### src/rtl/ex_muldiv_unit.sv
// Iterative RV32M multiply/divide unit: radix-2 shift-add multiply, restoring divide.
// Latency: DATA_WIDTH edges after accept for normal ops, result visible the cycle after accept for fast-path cases.
// Backpressure: ready_o low while iterating; start_i is dropped then, kill_i aborts to IDLE at any time.
module ex_muldiv_unit #(
    // Operand width; must be even and at least 4.
    parameter int DATA_WIDTH = 32
) (
    input  logic                  clk_i,
    input  logic                  rst_i,
    input  logic                  start_i,
    input  logic [2:0]            funct3_i,
    input  logic [DATA_WIDTH-1:0] operand1_i,
    input  logic [DATA_WIDTH-1:0] operand2_i,
    input  logic                  kill_i,
    output logic                  ready_o,
    output logic                  done_o,
    output logic [DATA_WIDTH-1:0] result_o,
    output logic                  zero_o
);

    localparam int W  = DATA_WIDTH;
    localparam int CW = $clog2(W);
    localparam logic [W-1:0]  MIN_NEG  = {1'b1, {(W-1){1'b0}}};
    localparam logic [CW-1:0] LAST_CNT = CW'(W - 1);

    typedef enum logic [1:0] {
        S_IDLE = 2'd0,
        S_CALC = 2'd1,
        S_DONE = 2'd2
    } state_t;

    state_t          r_state;
    state_t          w_state_nxt;
    logic [CW-1:0]   r_count;
    logic [2:0]      r_funct3;
    logic            r_neg;      // sign to apply to the selected result at the final step
    logic [W-1:0]    r_hi;       // multiply: product high half; divide: partial remainder
    logic [W-1:0]    r_lo;       // multiply: multiplier/product low half; divide: dividend/quotient
    logic [W-1:0]    r_mcand;    // multiply: multiplicand magnitude; divide: divisor magnitude
    logic [W-1:0]    r_result;

    // Accept-time decode
    logic            w_accept;
    logic            w_is_div;
    logic            w_op1_signed;
    logic            w_op2_signed;
    logic            w_neg1;
    logic            w_neg2;
    logic [W-1:0]    w_mag1;
    logic [W-1:0]    w_mag2;
    logic            w_div_zero;
    logic            w_ovf;
    logic            w_special;
    logic [W-1:0]    w_fast_result;
    logic            w_neg_sel;

    // Iteration datapath
    logic [W:0]      w_sum;
    logic [W:0]      w_shift;
    logic            w_ge;
    logic [W-1:0]    w_sub;
    logic [W-1:0]    w_step_hi;
    logic [W-1:0]    w_step_lo;
    logic            w_last;
    logic [2*W-1:0]  w_prod;
    logic [2*W-1:0]  w_prod_s;
    logic [W-1:0]    w_quo_s;
    logic [W-1:0]    w_rem_s;
    logic [W-1:0]    w_final;

    // Decode the request: signedness, magnitudes, and the cases answered without iterating
    always_comb begin
        w_accept     = start_i & ready_o & ~kill_i;
        w_is_div     = funct3_i[2];
        // MUL/MULH/MULHSU take op1 as signed; only MUL/MULH take op2 as signed
        w_op1_signed = w_is_div ? ~funct3_i[0] : (funct3_i[1:0] != 2'b11);
        w_op2_signed = w_is_div ? ~funct3_i[0] : ~funct3_i[1];
        w_neg1       = w_op1_signed & operand1_i[W-1];
        w_neg2       = w_op2_signed & operand2_i[W-1];
        w_mag1       = w_neg1 ? ({W{1'b0}} - operand1_i) : operand1_i;
        w_mag2       = w_neg2 ? ({W{1'b0}} - operand2_i) : operand2_i;
        w_div_zero   = (operand2_i == {W{1'b0}});
        w_ovf        = ~funct3_i[0] & (operand1_i == MIN_NEG) & (operand2_i == {W{1'b1}});
        w_special    = w_is_div & (w_div_zero | w_ovf);
        if (w_div_zero) begin
            w_fast_result = funct3_i[1] ? operand1_i : {W{1'b1}};
        end else begin
            w_fast_result = funct3_i[1] ? {W{1'b0}} : MIN_NEG;
        end
        // Remainder follows the dividend's sign; everything else is the XOR of operand signs
        w_neg_sel = (w_is_div & funct3_i[1]) ? w_neg1 : (w_neg1 ^ w_neg2);
    end

    // One radix-2 step of multiply or divide, plus sign fix-up and result select for the last step
    always_comb begin
        w_sum   = {1'b0, r_hi} + (r_lo[0] ? {1'b0, r_mcand} : {(W+1){1'b0}});
        w_shift = {r_hi, r_lo[W-1]};
        w_ge    = (w_shift >= {1'b0, r_mcand});
        // When w_ge holds the difference is below the divisor, so the low W bits are exact
        w_sub   = w_shift[W-1:0] - r_mcand;
        if (r_funct3[2]) begin
            w_step_hi = w_ge ? w_sub : w_shift[W-1:0];
            w_step_lo = {r_lo[W-2:0], w_ge};
        end else begin
            w_step_hi = w_sum[W:1];
            w_step_lo = {w_sum[0], r_lo[W-1:1]};
        end
        w_last   = (r_count == LAST_CNT);
        w_prod   = {w_step_hi, w_step_lo};
        w_prod_s = r_neg ? ({(2*W){1'b0}} - w_prod) : w_prod;
        w_quo_s  = r_neg ? ({W{1'b0}} - w_step_lo) : w_step_lo;
        w_rem_s  = r_neg ? ({W{1'b0}} - w_step_hi) : w_step_hi;
        case (r_funct3)
            3'b000:         w_final = w_prod_s[W-1:0];
            3'b100, 3'b101: w_final = w_quo_s;
            3'b110, 3'b111: w_final = w_rem_s;
            default:        w_final = w_prod_s[2*W-1:W];
        endcase
    end

    // State register
    always_ff @(posedge clk_i) begin
        if (rst_i) begin
            r_state <= S_IDLE;
        end else begin
            r_state <= w_state_nxt;
        end
    end

    // Next-state logic; kill overrides every transition
    always_comb begin
        w_state_nxt = r_state;
        case (r_state)
            S_IDLE, S_DONE: begin
                if (w_accept) begin
                    w_state_nxt = w_special ? S_DONE : S_CALC;
                end else begin
                    w_state_nxt = S_IDLE;
                end
            end
            S_CALC: begin
                if (w_last) begin
                    w_state_nxt = S_DONE;
                end
            end
            default: w_state_nxt = S_IDLE;
        endcase
        if (kill_i) begin
            w_state_nxt = S_IDLE;
        end
    end

    // Outputs decoded from registered state only
    always_comb begin
        ready_o  = (r_state == S_IDLE) || (r_state == S_DONE);
        done_o   = (r_state == S_DONE);
        result_o = r_result;
        zero_o   = (r_result == {W{1'b0}});
    end

    // Operand load at accept, iteration in CALC, result write on the final step or fast path
    always_ff @(posedge clk_i) begin
        if (rst_i) begin
            r_count  <= '0;
            r_funct3 <= '0;
            r_neg    <= 1'b0;
            r_hi     <= '0;
            r_lo     <= '0;
            r_mcand  <= '0;
            r_result <= '0;
        end else if (!kill_i) begin
            if (w_accept) begin
                r_funct3 <= funct3_i;
                r_neg    <= w_neg_sel;
                r_count  <= '0;
                r_hi     <= '0;
                if (w_is_div) begin
                    r_mcand <= w_mag2;
                    r_lo    <= w_mag1;
                end else begin
                    r_mcand <= w_mag1;
                    r_lo    <= w_mag2;
                end
                if (w_special) begin
                    r_result <= w_fast_result;
                end
            end else if (r_state == S_CALC) begin
                r_hi    <= w_step_hi;
                r_lo    <= w_step_lo;
                r_count <= r_count + CW'(1);
                if (w_last) begin
                    r_result <= w_final;
                end
            end
        end
    end

endmodule

### config.mk
export PLATFORM = asap7
export DESIGN_NAME = ex_muldiv_unit
export DESIGN_NICKNAME = d
export VERILOG_FILES = /design/src/rtl/ex_muldiv_unit.sv
export SDC_FILE = /design/constraint.sdc
export NUM_CORES = 1
export LEC_CHECK = 0
export ABC_AREA = 1
export BUFFER_PORTS_ARGS = -buffer_cell BUFx3_ASAP7_75t_R
export CORE_MARGIN = 2.5
export CORE_UTILIZATION = 64
export CORNER = TC
export DETAILED_ROUTE_END_ITERATION = 12
export PLACE_DENSITY = 0.93
export SYNTH_ARGS = -nofsm -noshare
export SYNTH_HDL_FRONTEND = slang
export SYNTH_SLANG_ARGS = --single-unit
### constraint.sdc
# times in ps, capacitances in fF
create_clock -name clk_i -period 740 [get_ports clk_i]
set_input_delay 148 -clock clk_i [delete_from_list [all_inputs] [get_ports clk_i]]
set_output_delay 148 -clock clk_i [all_outputs]
set_load 1 [all_outputs]
# Word level (Yosys, flattened, before mapping)
# Cells that the tools add are included.
# totals
regBits	139
out_inout_bits	35
elab_cells	88
# classes
add_sub_neg	8
magnitude_cmp	1
eq_ne	12
n_mux	32
bitwise	13
reduce_logical	14
# op_table
cell	n
32-bit 2-to-1 mux	21
1-bit by 32-bit subtractor with 32-bit output (first input constant)	4
32-bit one-hot mux with 3 select lines	1
32-bit equality test (second input constant)	2
32-bit zero test	2
64-bit 2-to-1 mux	1
1-bit by 64-bit subtractor with 64-bit output (first input constant)	1
32-bit by 32-bit adder with 33-bit output	1
33-bit by 32-bit >= comparator with 1-bit output	1
32-bit subtractor	1
3-bit equality test (second input constant)	4
5-bit 2-to-1 mux	2
1-bit bitwise AND	8
2-bit OR reduction	4
2-bit 2-to-1 mux	3
5-bit by 1-bit adder with 5-bit output (second input constant)	1
5-bit equality test (second input constant)	1
2-bit != test (second input constant)	2
2-bit one-hot mux with 2 select lines	1
2-bit AND reduction	2
4-bit AND reduction	1
2-bit nonzero test	2
3-bit zero test	1
1-bit 2-to-1 mux	3
8 further kinds	10

# Logic depth before layout (Yosys ltp)
# Gate-level depths: netlist of run 1.
# logic_depth
word_depth	9
mapped_depth	26
depth_no_buf	23

# Worst setup path before layout of run 1
# Ideal clock, no wire load.
# synth_timing
path_kind	reg-to-reg
from	register r_lo[0]
to	register r_result[29], in the netlist result_o[29]
t_arrival_ps	613.7
required_time_ps	719.4
setup_slack_ps	105.8
path_stages_with_launch	25
n_path_buf	3
cell_sequence	DFFHQNx1 -> BUFx6f -> BUFx6f -> INVx2 -> BUFx3 -> NAND3x1 -> FAx1 -> AOI211x1 -> NOR2x1 -> AOI21x1 -> OAI21x1 -> AND2x2 -> OAI21x1 -> INVx1 -> AOI21x1 -> NAND2x1 -> INVx1 -> NAND2x1 -> OAI21x1 -> NAND2x2 -> NOR2x1 -> AO21x1 -> AOI21x1 -> NAND2x1 -> AOI21x1
# synth_via
elab_chain_len	9
elab_cells_between_ends	14
# synth_rtl
item	line	source
from (decl)	38	logic [W-1:0] r_lo;
from (signal assigned)	179	r_lo <= w_mag1;
from (signal assigned)	182	r_lo <= w_mag2;
from (signal assigned)	189	r_lo <= w_step_lo;
32-bit 2-to-1 mux	96	w_sum = {1'b0, r_hi} + (r_lo[0] ? {1'b0, r_mcand} : {(W+1){1'b0}});
32-bit by 32-bit adder with 33-bit output	96	
32-bit 2-to-1 mux	101	if (r_funct3[2]) begin
1-bit by 64-bit subtractor with 64-bit output or 1-bit by 32-bit subtractor with 32-bit output (tied branches)	110, 112	
64-bit 2-to-1 mux or 32-bit 2-to-1 mux (tied branches)	110, 112	
32-bit one-hot mux with 3 select lines *	113	case (r_funct3)
32-bit 2-to-1 mux *	191	if (w_last) begin
32-bit 2-to-1 mux *	187	end else if (r_state == S_CALC) begin
32-bit 2-to-1 mux *	172	if (w_accept) begin
to (signal assigned)	185	r_result <= w_fast_result;
to (signal assigned)	192	r_result <= w_final;
to (decl)	40	logic [W-1:0] r_result;
# Every way passes the cells marked *; elsewhere a longest branch is shown, timed or not. The select of a mux whose other input is x is not followed.
# A chain may end at the register's enable or synchronous reset.

# Final worst setup path of run 1
# layout_timing
from	register r_hi[1]
to	register r_result[29], in the netlist result_o[29]
# layout_via
elab_chain_len	9
elab_cells_between_ends	16
# layout_rtl
item	line	source
from (decl)	37	logic [W-1:0] r_hi;
from (signal assigned)	188	r_hi <= w_step_hi;
32-bit subtractor or 33-bit by 32-bit >= comparator with 1-bit output (tied branches)	100, 98	
32-bit 2-to-1 mux	102	w_step_hi = w_ge ? w_sub : w_shift[W-1:0];
32-bit 2-to-1 mux	101	
1-bit by 64-bit subtractor with 64-bit output or 1-bit by 32-bit subtractor with 32-bit output (tied branches)	110, 112	
64-bit 2-to-1 mux or 32-bit 2-to-1 mux (tied branches)	110, 112	
32-bit one-hot mux with 3 select lines *	113	
32-bit 2-to-1 mux *	191	
32-bit 2-to-1 mux *	187	
32-bit 2-to-1 mux *	172	
# Marks and branches as above.

==> flow_summary.yaml, run 1 <==
run_status:
  outcome: "finished, final reports clean"
clock_network:
  cts_max_path_buffers: 2
  clk_pin_slew_ps: 14
  htreeDepth: 4
  cts_resized: 0
  clock_latency_ps: 93
  postCtsSetupBuffers: 0
  root_buffer: "BUFx8"
  cts_buffers: 17
  cts.sink_count: 139
  hold_buffers: 0
  cts_tree: "done"
setup_path:
  crit_path_end: "result_o[29]"
  r2r-start: "r_hi[1]"
  crit_type: "reg -> reg"
  worstReg2RegEnd: "result_o[29]"
  cp_top_family: "simple AND/OR/NAND/NOR gates"
  crit_fanout: 23
  max_stage_delay_ps: 88
  cp.arrival_ps: 768
  crit_start: "r_hi[1]"
  cp.required_ps: 803
  rr_worst_depth: 21
  cp.depth: 21
  slowest_stage: "DFFHQNx1"
  cp_cell_sequence: "INVx1 -> NOR2x1 -> AOI21x1 -> AOI21x1 -> OAI21x1 -> AOI21x1 -> NOR2x2 -> NOR2x2 -> BUFx3 -> AOI21x1 -> NAND2x1 -> NAND2x1 -> NOR2x1 -> NAND2x1 -> OAI21x1 -> NAND2x2 -> NOR2x1 -> AO21x1 -> AOI21x1 -> NAND2x1 -> AOI21x1"
  cpMostUsedCell: "AOI21x1"
  start_kind: "register"
  r2r_slack_ps: 35
  path_buf_inv: 2
  cp-end-kind: "register"
sta:
  worst_slew_margin_rel_pct: 19.25
  finalHoldViolations: 0
  fin_crit_sh_pct: 95.33
  clock-skew-final_ps: 20.44
  finalSetupViolations: 0
  period_needed_ps: 705.4
  worst_pin_slew_ps: 258.4
  rsz0062_at_grt: "no"
  max_freq_ghz: 1.418
  slew_violations: 0
  final.setup.tns_ps: 0
synth:
  synth_compound_area_share_pct: 33.48
  ys_ff_latch: 139
  yosysSeqAreaShare_pct: 12.50
  synth_fa_ha_area_share_pct: 0.1259
  synth_comb_area_leader: "simple AND/OR/NAND/NOR gates"
  synth-simple-area-share_pct: 34.68
  synth_cell_types: 43
  synth_xor_area_share_pct: 9.724
  synth_area_leaders: "DFFHQNx1 12%, AOI21x1 11%, NAND2x1 11%"
  syn_nets: 3151
  syn_avg_cell_area_um2: 0.1054
  yosysTopAreaCell: "DFFHQNx1"
  netlist_instances: 3078
  yosysTopAreaCellShare_pct: 12.50
  ys_warn_count: 1
  synth_area_um2: 324.3
pwr:
  swShare_pct: 41.30
  p_int_mw: 0.6150
  ir_worst_vdd_mv: 2.190
  p_comb_share_pct: 46.1
  switchingPower_mw: 0.4329
  clkPwrFrac_pct: 30.1
  p_leak_nw: 331.2
  power.density_nw_per_um2: 3108
  p_seq_share_pct: 23.7
placed_design:
  dp_hpwl_um: 7839
  finalWeightedCongestion: 0.6722
  dpl_cell_area_um2: 329.7
  io_buffers: 105
floorplan:
  io_pins: 106
  rows: 82
  die_area_um2: 756.8
  core_um2: 497.4
  die_w_um: 27.51
  die_y_um: 27.51
  initial_core_util_pct: 65.21
detailed_routing:
  postRouteAntennaNets: 0
  drc: 0
  wirelength_um: 9539
  vias_per_cell: 8.497
  drt_iter0_drc: 548
  avgRoutedWirePerCell_um: 2.916
  drtPass1Iterations: 6
  via_count: 27800
cells_and_area:
  design_area_um2: 337.2
  n_antenna_cell: 0
  drive_above_1_share_pct: 23.75
  final_cell_mix: "407 x INVx1, 393 x NAND2x1, 387 x NOR2x1"
  syn_to_final_growth_pct: 3.988
  nets: 3167
  layout_commonest_cell: "INVx1"
global_routing:
  grt_start_max_net_pins: 61
  grt_overflow_total: 0
  first_global_vias: 25140
  grt_pass1_wl_um: 13980
  track_usage_pct: 14.63
hold_path:
  worst_hold_startpoint: "r_count[1]"
  min_path_type: "reg -> reg"
run:
  cap_violations: 0
## state kept, by name (all words and copies together), names as in the netlist
| register | cells |
|---|---|
| r_hi | 32 |
| r_lo | 32 |
| r_mcand | 32 |
| result_o | 32 |
| r_count | 5 |
| r_funct3 | 3 |
| r_state | 2 |
| r_neg | 1 |
## worst min-delay path, stage by stage (launching register included)
cell and delay [ps]:
DFFHQNx1 55, NAND2x1 11, AND3x1 15
## layout make-up
| class | count | area [um2] |
|---|---|---|
| clock buffers | 23 | 6.692 |
| clock inverters | 9 | 0.8748 |
| fillers | 2186 | 160.1 |
| inverters | 427 | 19.00 |
| multi-input cells | 2372 | 253.0 |
| flip-flops and latches | 139 | 40.58 |
| well taps | 164 | 4.782 |
| repair buffers | 137 | 12.33 |
## routing by layer
| metal | global-route usage [%] | wire [um] | vias up |
|---|---|---|---|
| M6 | 0 | 14 | 0 |
| M2 | 27.70 | 2569 | 14630 |
| M3 | 30.49 | 4646 | 2737 |
| M5 | 6.081 | 606 | 12 |
| M4 | 6.935 | 1701 | 409 |
| M7 | 0 | 0 | - |
| M1 | - | - | 10010 |
## cell families after synthesis
group / after synthesis
xor+xnor: 196
flops: 139
simple gates: 1189
buf+inv: 567
fa+ha+maj: 2
compound gates: 985
## how the worst min path moves through the flow
stage                 endpoint  slack, ps  depth (start not counted)
floorplan           r_count[1]         63                          2
finish              r_count[1]         68                          2
detailed placement  r_count[1]         67                          2
global placement    r_count[1]         65                          2
CTS                 r_count[1]         67                          2
global route        r_count[1]         69                          2
## power by group through the flow
| stage | clock network [mW] | registers [mW] | logic (mW) |
|---|---|---|---|
| after floorplan | 0 | 0.247 | 0.412 |
| after global placement | 0 | 0.254 | 0.463 |
| after detailed placement | 0 | 0.255 | 0.471 |
| after CTS | 0.315 | 0.249 | 0.473 |
| after global routing | 0.322 | 0.249 | 0.494 |
| final | 0.316 | 0.249 | 0.483 |
## synthesized netlist by cell type (all sizes together)
master / count
OR5: 1
NAND3: 48
XOR2: 148
AND2: 182
NOR3: 22
XNOR2: 48
AOI211: 2
AOI21: 303
OA211: 9
AO32: 4
FA: 2
DFFHQN: 139
OR4: 8
AOI221: 1
AND5: 4
AND3: 52
AND4: 23
AO22: 47
OR3: 24
AO21: 222
BUF: 140
AO221: 9
OAI22: 11
OAI21: 247
INV: 427
OA21: 117
NOR2: 402
NAND2: 418
OR2: 5
AOI22: 13
## through the flow
stage	total power, mW	utilization [%]	hold WS [ps]	cells	setup WS (ps)
final	1.048	67.81	67.82	3271	34.56
after global routing	1.065	67.81	68.79	3271	24.08
after CTS	1.037	67.81	67.17	3271	61.54
after detailed placement	0.7254	66.28	66.82	3239	45.78
after global placement	0.7174	66.28	65.13	3239	60.62
after floorplan	0.6585	-	63.22	3078	105.8
Note: power is estimated with default switching activity, not from simulation.
==> run 2: changes to the inputs <==
--- a/config.mk
+++ b/config.mk
@@ -11,7 +11,7 @@
 export CORE_UTILIZATION = 64
 export CORNER = TC
 export DETAILED_ROUTE_END_ITERATION = 12
-export PLACE_DENSITY = 0.93
+export PLACE_DENSITY = 0.95
 export SYNTH_ARGS = -nofsm -noshare
 export SYNTH_HDL_FRONTEND = slang
 export SYNTH_SLANG_ARGS = --single-unit
==> flow_summary.yaml, run 2 (synthesis results as in run 1) <==
run_status:
  outcome: "finished, final reports clean"
global_routing:
  first_global_vias: 24420
  track_usage_pct: 14.36
  grt_pass1_wl_um: 13740
  grt_start_max_net_pins: 61
  grt_overflow_total: 0
pwr:
  power.density_nw_per_um2: 3156
  p_comb_share_pct: 45.1
  swShare_pct: 40.43
  switchingPower_mw: 0.4312
  p_int_mw: 0.6351
  ir_worst_vdd_mv: 2.227
  p_seq_share_pct: 23.3
  p_leak_nw: 332.2
  clkPwrFrac_pct: 31.5
cells_and_area:
  nets: 3168
  final_cell_mix: "407 x INVx1, 393 x NAND2x1, 387 x NOR2x1"
  n_antenna_cell: 0
  multi_input_area_um2: 253.0
  drive_above_1_share_pct: 23.78
  num-fill-cells: 2183
  regArea_um2: 40.58
  syn_to_final_growth_pct: 4.217
  design_area_um2: 338.0
  layout_commonest_cell: "INVx1"
detailed_routing:
  drt_iter0_drc: 590
  wirelength_um: 9408
  avgRoutedWirePerCell_um: 2.875
  via_count: 27770
  postRouteAntennaNets: 0
  vias_per_cell: 8.487
  drtPass1Iterations: 6
  drc: 0
sta:
  clock-skew-final_ps: 8.443
  rsz0062_at_grt: "no"
  slew_violations: 0
  max_freq_ghz: 1.433
  worst_slew_margin_rel_pct: 23.79
  period_needed_ps: 697.8
  final.setup.tns_ps: 0
  finalHoldViolations: 0
  worst_pin_slew_ps: 243.9
  fin_crit_sh_pct: 94.29
  finalSetupViolations: 0
placed_design:
  dp_hpwl_um: 7628
  dpl_cell_area_um2: 329.6
  io_buffers: 105
  finalWeightedCongestion: 0.6610
clock_network:
  clock_latency_ps: 83
  postCtsSetupBuffers: 0
  cts_max_path_buffers: 2
  htreeDepth: 4
  cts_tree: "done"
  hold_buffers: 0
  cts_buffers: 17
  clk_pin_slew_ps: 14
  cts.sink_count: 139
  root_buffer: "BUFx8"
  cts_resized: 0
floorplan:
  initial_core_util_pct: 65.21
  die_w_um: 27.51
  die_y_um: 27.51
  io_pins: 106
  die_area_um2: 756.8
  core_um2: 497.4
  rows: 82
setup_path:
  crit_type: "reg -> reg"
  r2r_slack_ps: 42
  cp.arrival_ps: 762
  cp.required_ps: 805
  crit_fanout: 24
  cp-end-kind: "register"
  start_kind: "register"
run:
  cap_violations: 0
hold_path:
  min_path_type: "reg -> reg"
==> run 2: critical path, cell delays in order (launching register included) <==
cell	delay (ps)
DFFHQNx1	86
INVx1	43
NAND2x1	24
AOI21x1	28
AOI21x1	22
OAI21x1	30
AOI21x1	20
NOR2x2	23
NOR2x2	62
BUFx3	54
AOI21x1	21
INVx1	17
OAI21x1	37
NOR2x1	29
NAND2x1	27
NOR2x1	24
NAND2x1	28
AOI21x1	18
AND2x2	31
OAI21x1	14
OAI21x1	14
AOI21x1	19
==> run 2: area by class of cell <==
class	instances	area share, %
inverter	427	5.621
clock buffer	25	2.196
timing repair buffer	138	3.641
sequential	139	12.01
tap	164	1.415
multi-input combinational	2372	74.85
clock inverter	7	0.2718
==> run 2: power groups by stage <==
| stage | Clock, mW | Sequential, mW | Combinational [mW] |
|---|---|---|---|
| floorplan | 0 | 0.247 | 0.412 |
| finish | 0.337 | 0.249 | 0.481 |
| detailed placement | 0 | 0.255 | 0.468 |
| global route | 0.342 | 0.249 | 0.492 |
| global placement | 0 | 0.254 | 0.463 |
| CTS | 0.333 | 0.249 | 0.471 |
==> run 2: worst paths after layout <==
kind / startpoint / end / depth (start not counted)
worst max register to register: r_hi[3] / result_o[30] / 21
worst max-delay path: r_hi[3] / result_o[30] / 21
worst min-delay path: r_count[1] / r_count[1] / 2
worst min register to register: r_count[1] / r_count[1] / 2
==> run 2: through the flow <==
stage | cells | hold slack [ps] | setup slack (ps) | utilization [%] | total power, mW
after global routing | 3272 | 68.89 | 27.89 | 67.96 | 1.082
after detailed placement | 3240 | 65.14 | 59.84 | 66.28 | 0.7221
final | 3272 | 66.46 | 42.24 | 67.96 | 1.067
after CTS | 3272 | 65.98 | 58.39 | 67.96 | 1.053
after floorplan | 3078 | 63.22 | 105.8 | - | 0.6585
after global placement | 3240 | 65.32 | 68.46 | 66.28 | 0.7170
==> run 2: layer usage <==
metal  routed length (um)  up-vias  track usage, %
M1                      -    10020               -
M2                   2596    14620           28.30
M3                   4576     2772           29.73
M4                   1725      349           6.966
M5                    487       17           4.790
M6                     22        0               0
M7                      0        -               0
==> run 3: changes to the inputs <==
--- a/config.mk
+++ b/config.mk
@@ -11,7 +11,7 @@
 export CORE_UTILIZATION = 64
 export CORNER = TC
 export DETAILED_ROUTE_END_ITERATION = 12
-export PLACE_DENSITY = 0.95
+export PLACE_DENSITY = 0.84
 export SYNTH_ARGS = -nofsm -noshare
 export SYNTH_HDL_FRONTEND = slang
 export SYNTH_SLANG_ARGS = --single-unit
==> flow_summary.yaml, run 3 (synthesis results as in run 1) <==
sta:
  slew_violations: 0
  finalHoldViolations: 0
  period_needed_ps: 687.4
  final.setup.tns_ps: 0
  fin_crit_sh_pct: 92.90
  rsz0062_at_grt: "no"
  worst_slew_margin_rel_pct: 23.87
  max_freq_ghz: 1.455
  worst_pin_slew_ps: 243.6
  setup_slack_ps: 52.55
  finalSetupViolations: 0
  clock-skew-final_ps: 7.899
detailed_routing:
  drtPass1Iterations: 4
  wl_m2_um: 2814
  via_count: 27130
  drc: 0
  m4_length_um: 1434
  wirelength_um: 9385
  postRouteAntennaNets: 0
  dr_wl_m3_um: 4651
  drt_iter0_drc: 493
  avgRoutedWirePerCell_um: 2.866
  vias_per_cell: 8.284
global_routing:
  first_global_vias: 24310
  track_usage_pct: 14.37
  grt_pass1_wl_um: 13660
  grt_overflow_total: 0
  grt_start_max_net_pins: 61
setup_path:
  start_kind: "register"
  cp_cell_sequence: "INVx1 -> NOR2x1 -> AOI21x1 -> AOI21x1 -> INVx1 -> AOI21x1 -> OAI21x1 -> NAND2x2 -> NAND2x2 -> BUFx6f -> NOR2x1 -> OAI21x1 -> INVx1 -> NAND2x1 -> NOR2x1 -> NAND2x1 -> OAI21x1 -> INVx1 -> NOR2x1 -> AND2x2 -> NOR2x1 -> OAI21x1 -> AOI21x1"
  cp-end-kind: "register"
  crit_fanout: 22
  cp.arrival_ps: 753
  cp.required_ps: 806
  crit_type: "reg -> reg"
  max_stage_delay_ps: 74
  cpMostUsedCell: "NOR2x1"
  slowest_stage: "DFFHQNx1"
floorplan:
  core_um2: 497.4
  die_y_um: 27.51
  initial_core_util_pct: 65.21
  rows: 82
  io_pins: 106
  die_area_um2: 756.8
  die_w_um: 27.51
run_status:
  outcome: "finished, final reports clean"
placed_design:
  finalWeightedCongestion: 0.6837
  io_buffers: 105
  pre_cts_ws_ps: 14.43
  dp_hpwl_um: 7860
  dpl.cell_count: 3243
hold_path:
  min_path_type: "reg -> reg"
cells_and_area:
  n_antenna_cell: 0
  final_cell_mix: "407 x INVx1, 393 x NAND2x1, 387 x NOR2x1"
  nets: 3171
  drive_above_1_share_pct: 23.85
  syn_to_final_growth_pct: 3.947
  stdcell_count: 3275
  layout_commonest_cell: "INVx1"
  utilization_pct: 67.78
pwr:
  p_leak_nw: 330.7
  p_total_mw: 1.024
  ir_worst_vdd_mv: 2.508
  power.density_nw_per_um2: 3039
clock_network:
  root_buffer: "BUFx8"
  cts_buffers: 17
  cts_resized: 0
  hold_buffers: 0
  clock_latency_ps: 84
  htreeDepth: 4
  cts_max_path_buffers: 2
  postCtsSetupBuffers: 0
  clk_pin_slew_ps: 15
  cts_tree: "done"
  cts.sink_count: 139
run:
  cap_violations: 0
[run 3: changes by cell type in the layout (fill, tap and decap cells not counted), sizes merged]
| cell | previous run | this run |
|---|---|---|
| INV | 433 | 434 |
| BUF | 163 | 165 |
[run 3: worst paths after layout]
| path | start | cells past startpoint | to | slack [ps] |
|---|---|---|---|---|
| worst max-delay path | r_hi[5] | 23 | result_o[27] | 53 |
| worst min-delay path | r_count[1] | 2 | r_count[1] | 65 |
| worst max register to register | r_hi[5] | 23 | result_o[27] | 53 |
| worst min register to register | r_count[1] | 2 | r_count[1] | 65 |
[run 3: worst max-delay path: cells and delay by family (launching register included)]
family / cells / cell delay (ps)
compound gates: 8 / 175
buf+inv: 5 / 165
flops: 1 / 74
simple gates: 10 / 237
[run 3: layout make-up]
class / count / area (um2)
clock buffers: 24 / 6.313
clock inverters: 8 / 0.8894
fillers: 2537 / 160.2
inverters: 427 / 19.00
multi-input cells: 2372 / 253.0
flip-flops and latches: 139 / 40.58
well taps: 164 / 4.782
repair buffers: 141 / 12.57
[run 3: per-layer routing]
metal / vias up / track usage (%) / share of wire (%)
M3: 2291 / 30.35 / 50
M7: - / 0.07337 / 0.064
M6: 4 / 0 / 0
M5: 4 / 4.899 / 5.1
M4: 292 / 5.712 / 15
M1: 10020 / - / -
M2: 14520 / 28.63 / 30
[run 3: report_power, final]
part / total, mW / leakage (nW) / internal [mW] / switching (mW)
sequential: 0.248 / 30.8 / 0.235 / 0.0130
combinational: 0.481 / 289 / 0.181 / 0.300
clock: 0.295 / 10.5 / 0.182 / 0.113
[run 3: through the flow]
| stage | area [um2] | hold WS [ps] |
|---|---|---|
| 2_1_floorplan | 324.3 | 63.22 |
| 3_3_place_gp | 329.9 | 65.06 |
| 3_5_place_dp | 329.9 | 64.97 |
| 4_1_cts | 337.1 | 65.88 |
| 5_1_grt | 337.1 | 68.50 |
| 6_report | 337.1 | 65.48 |
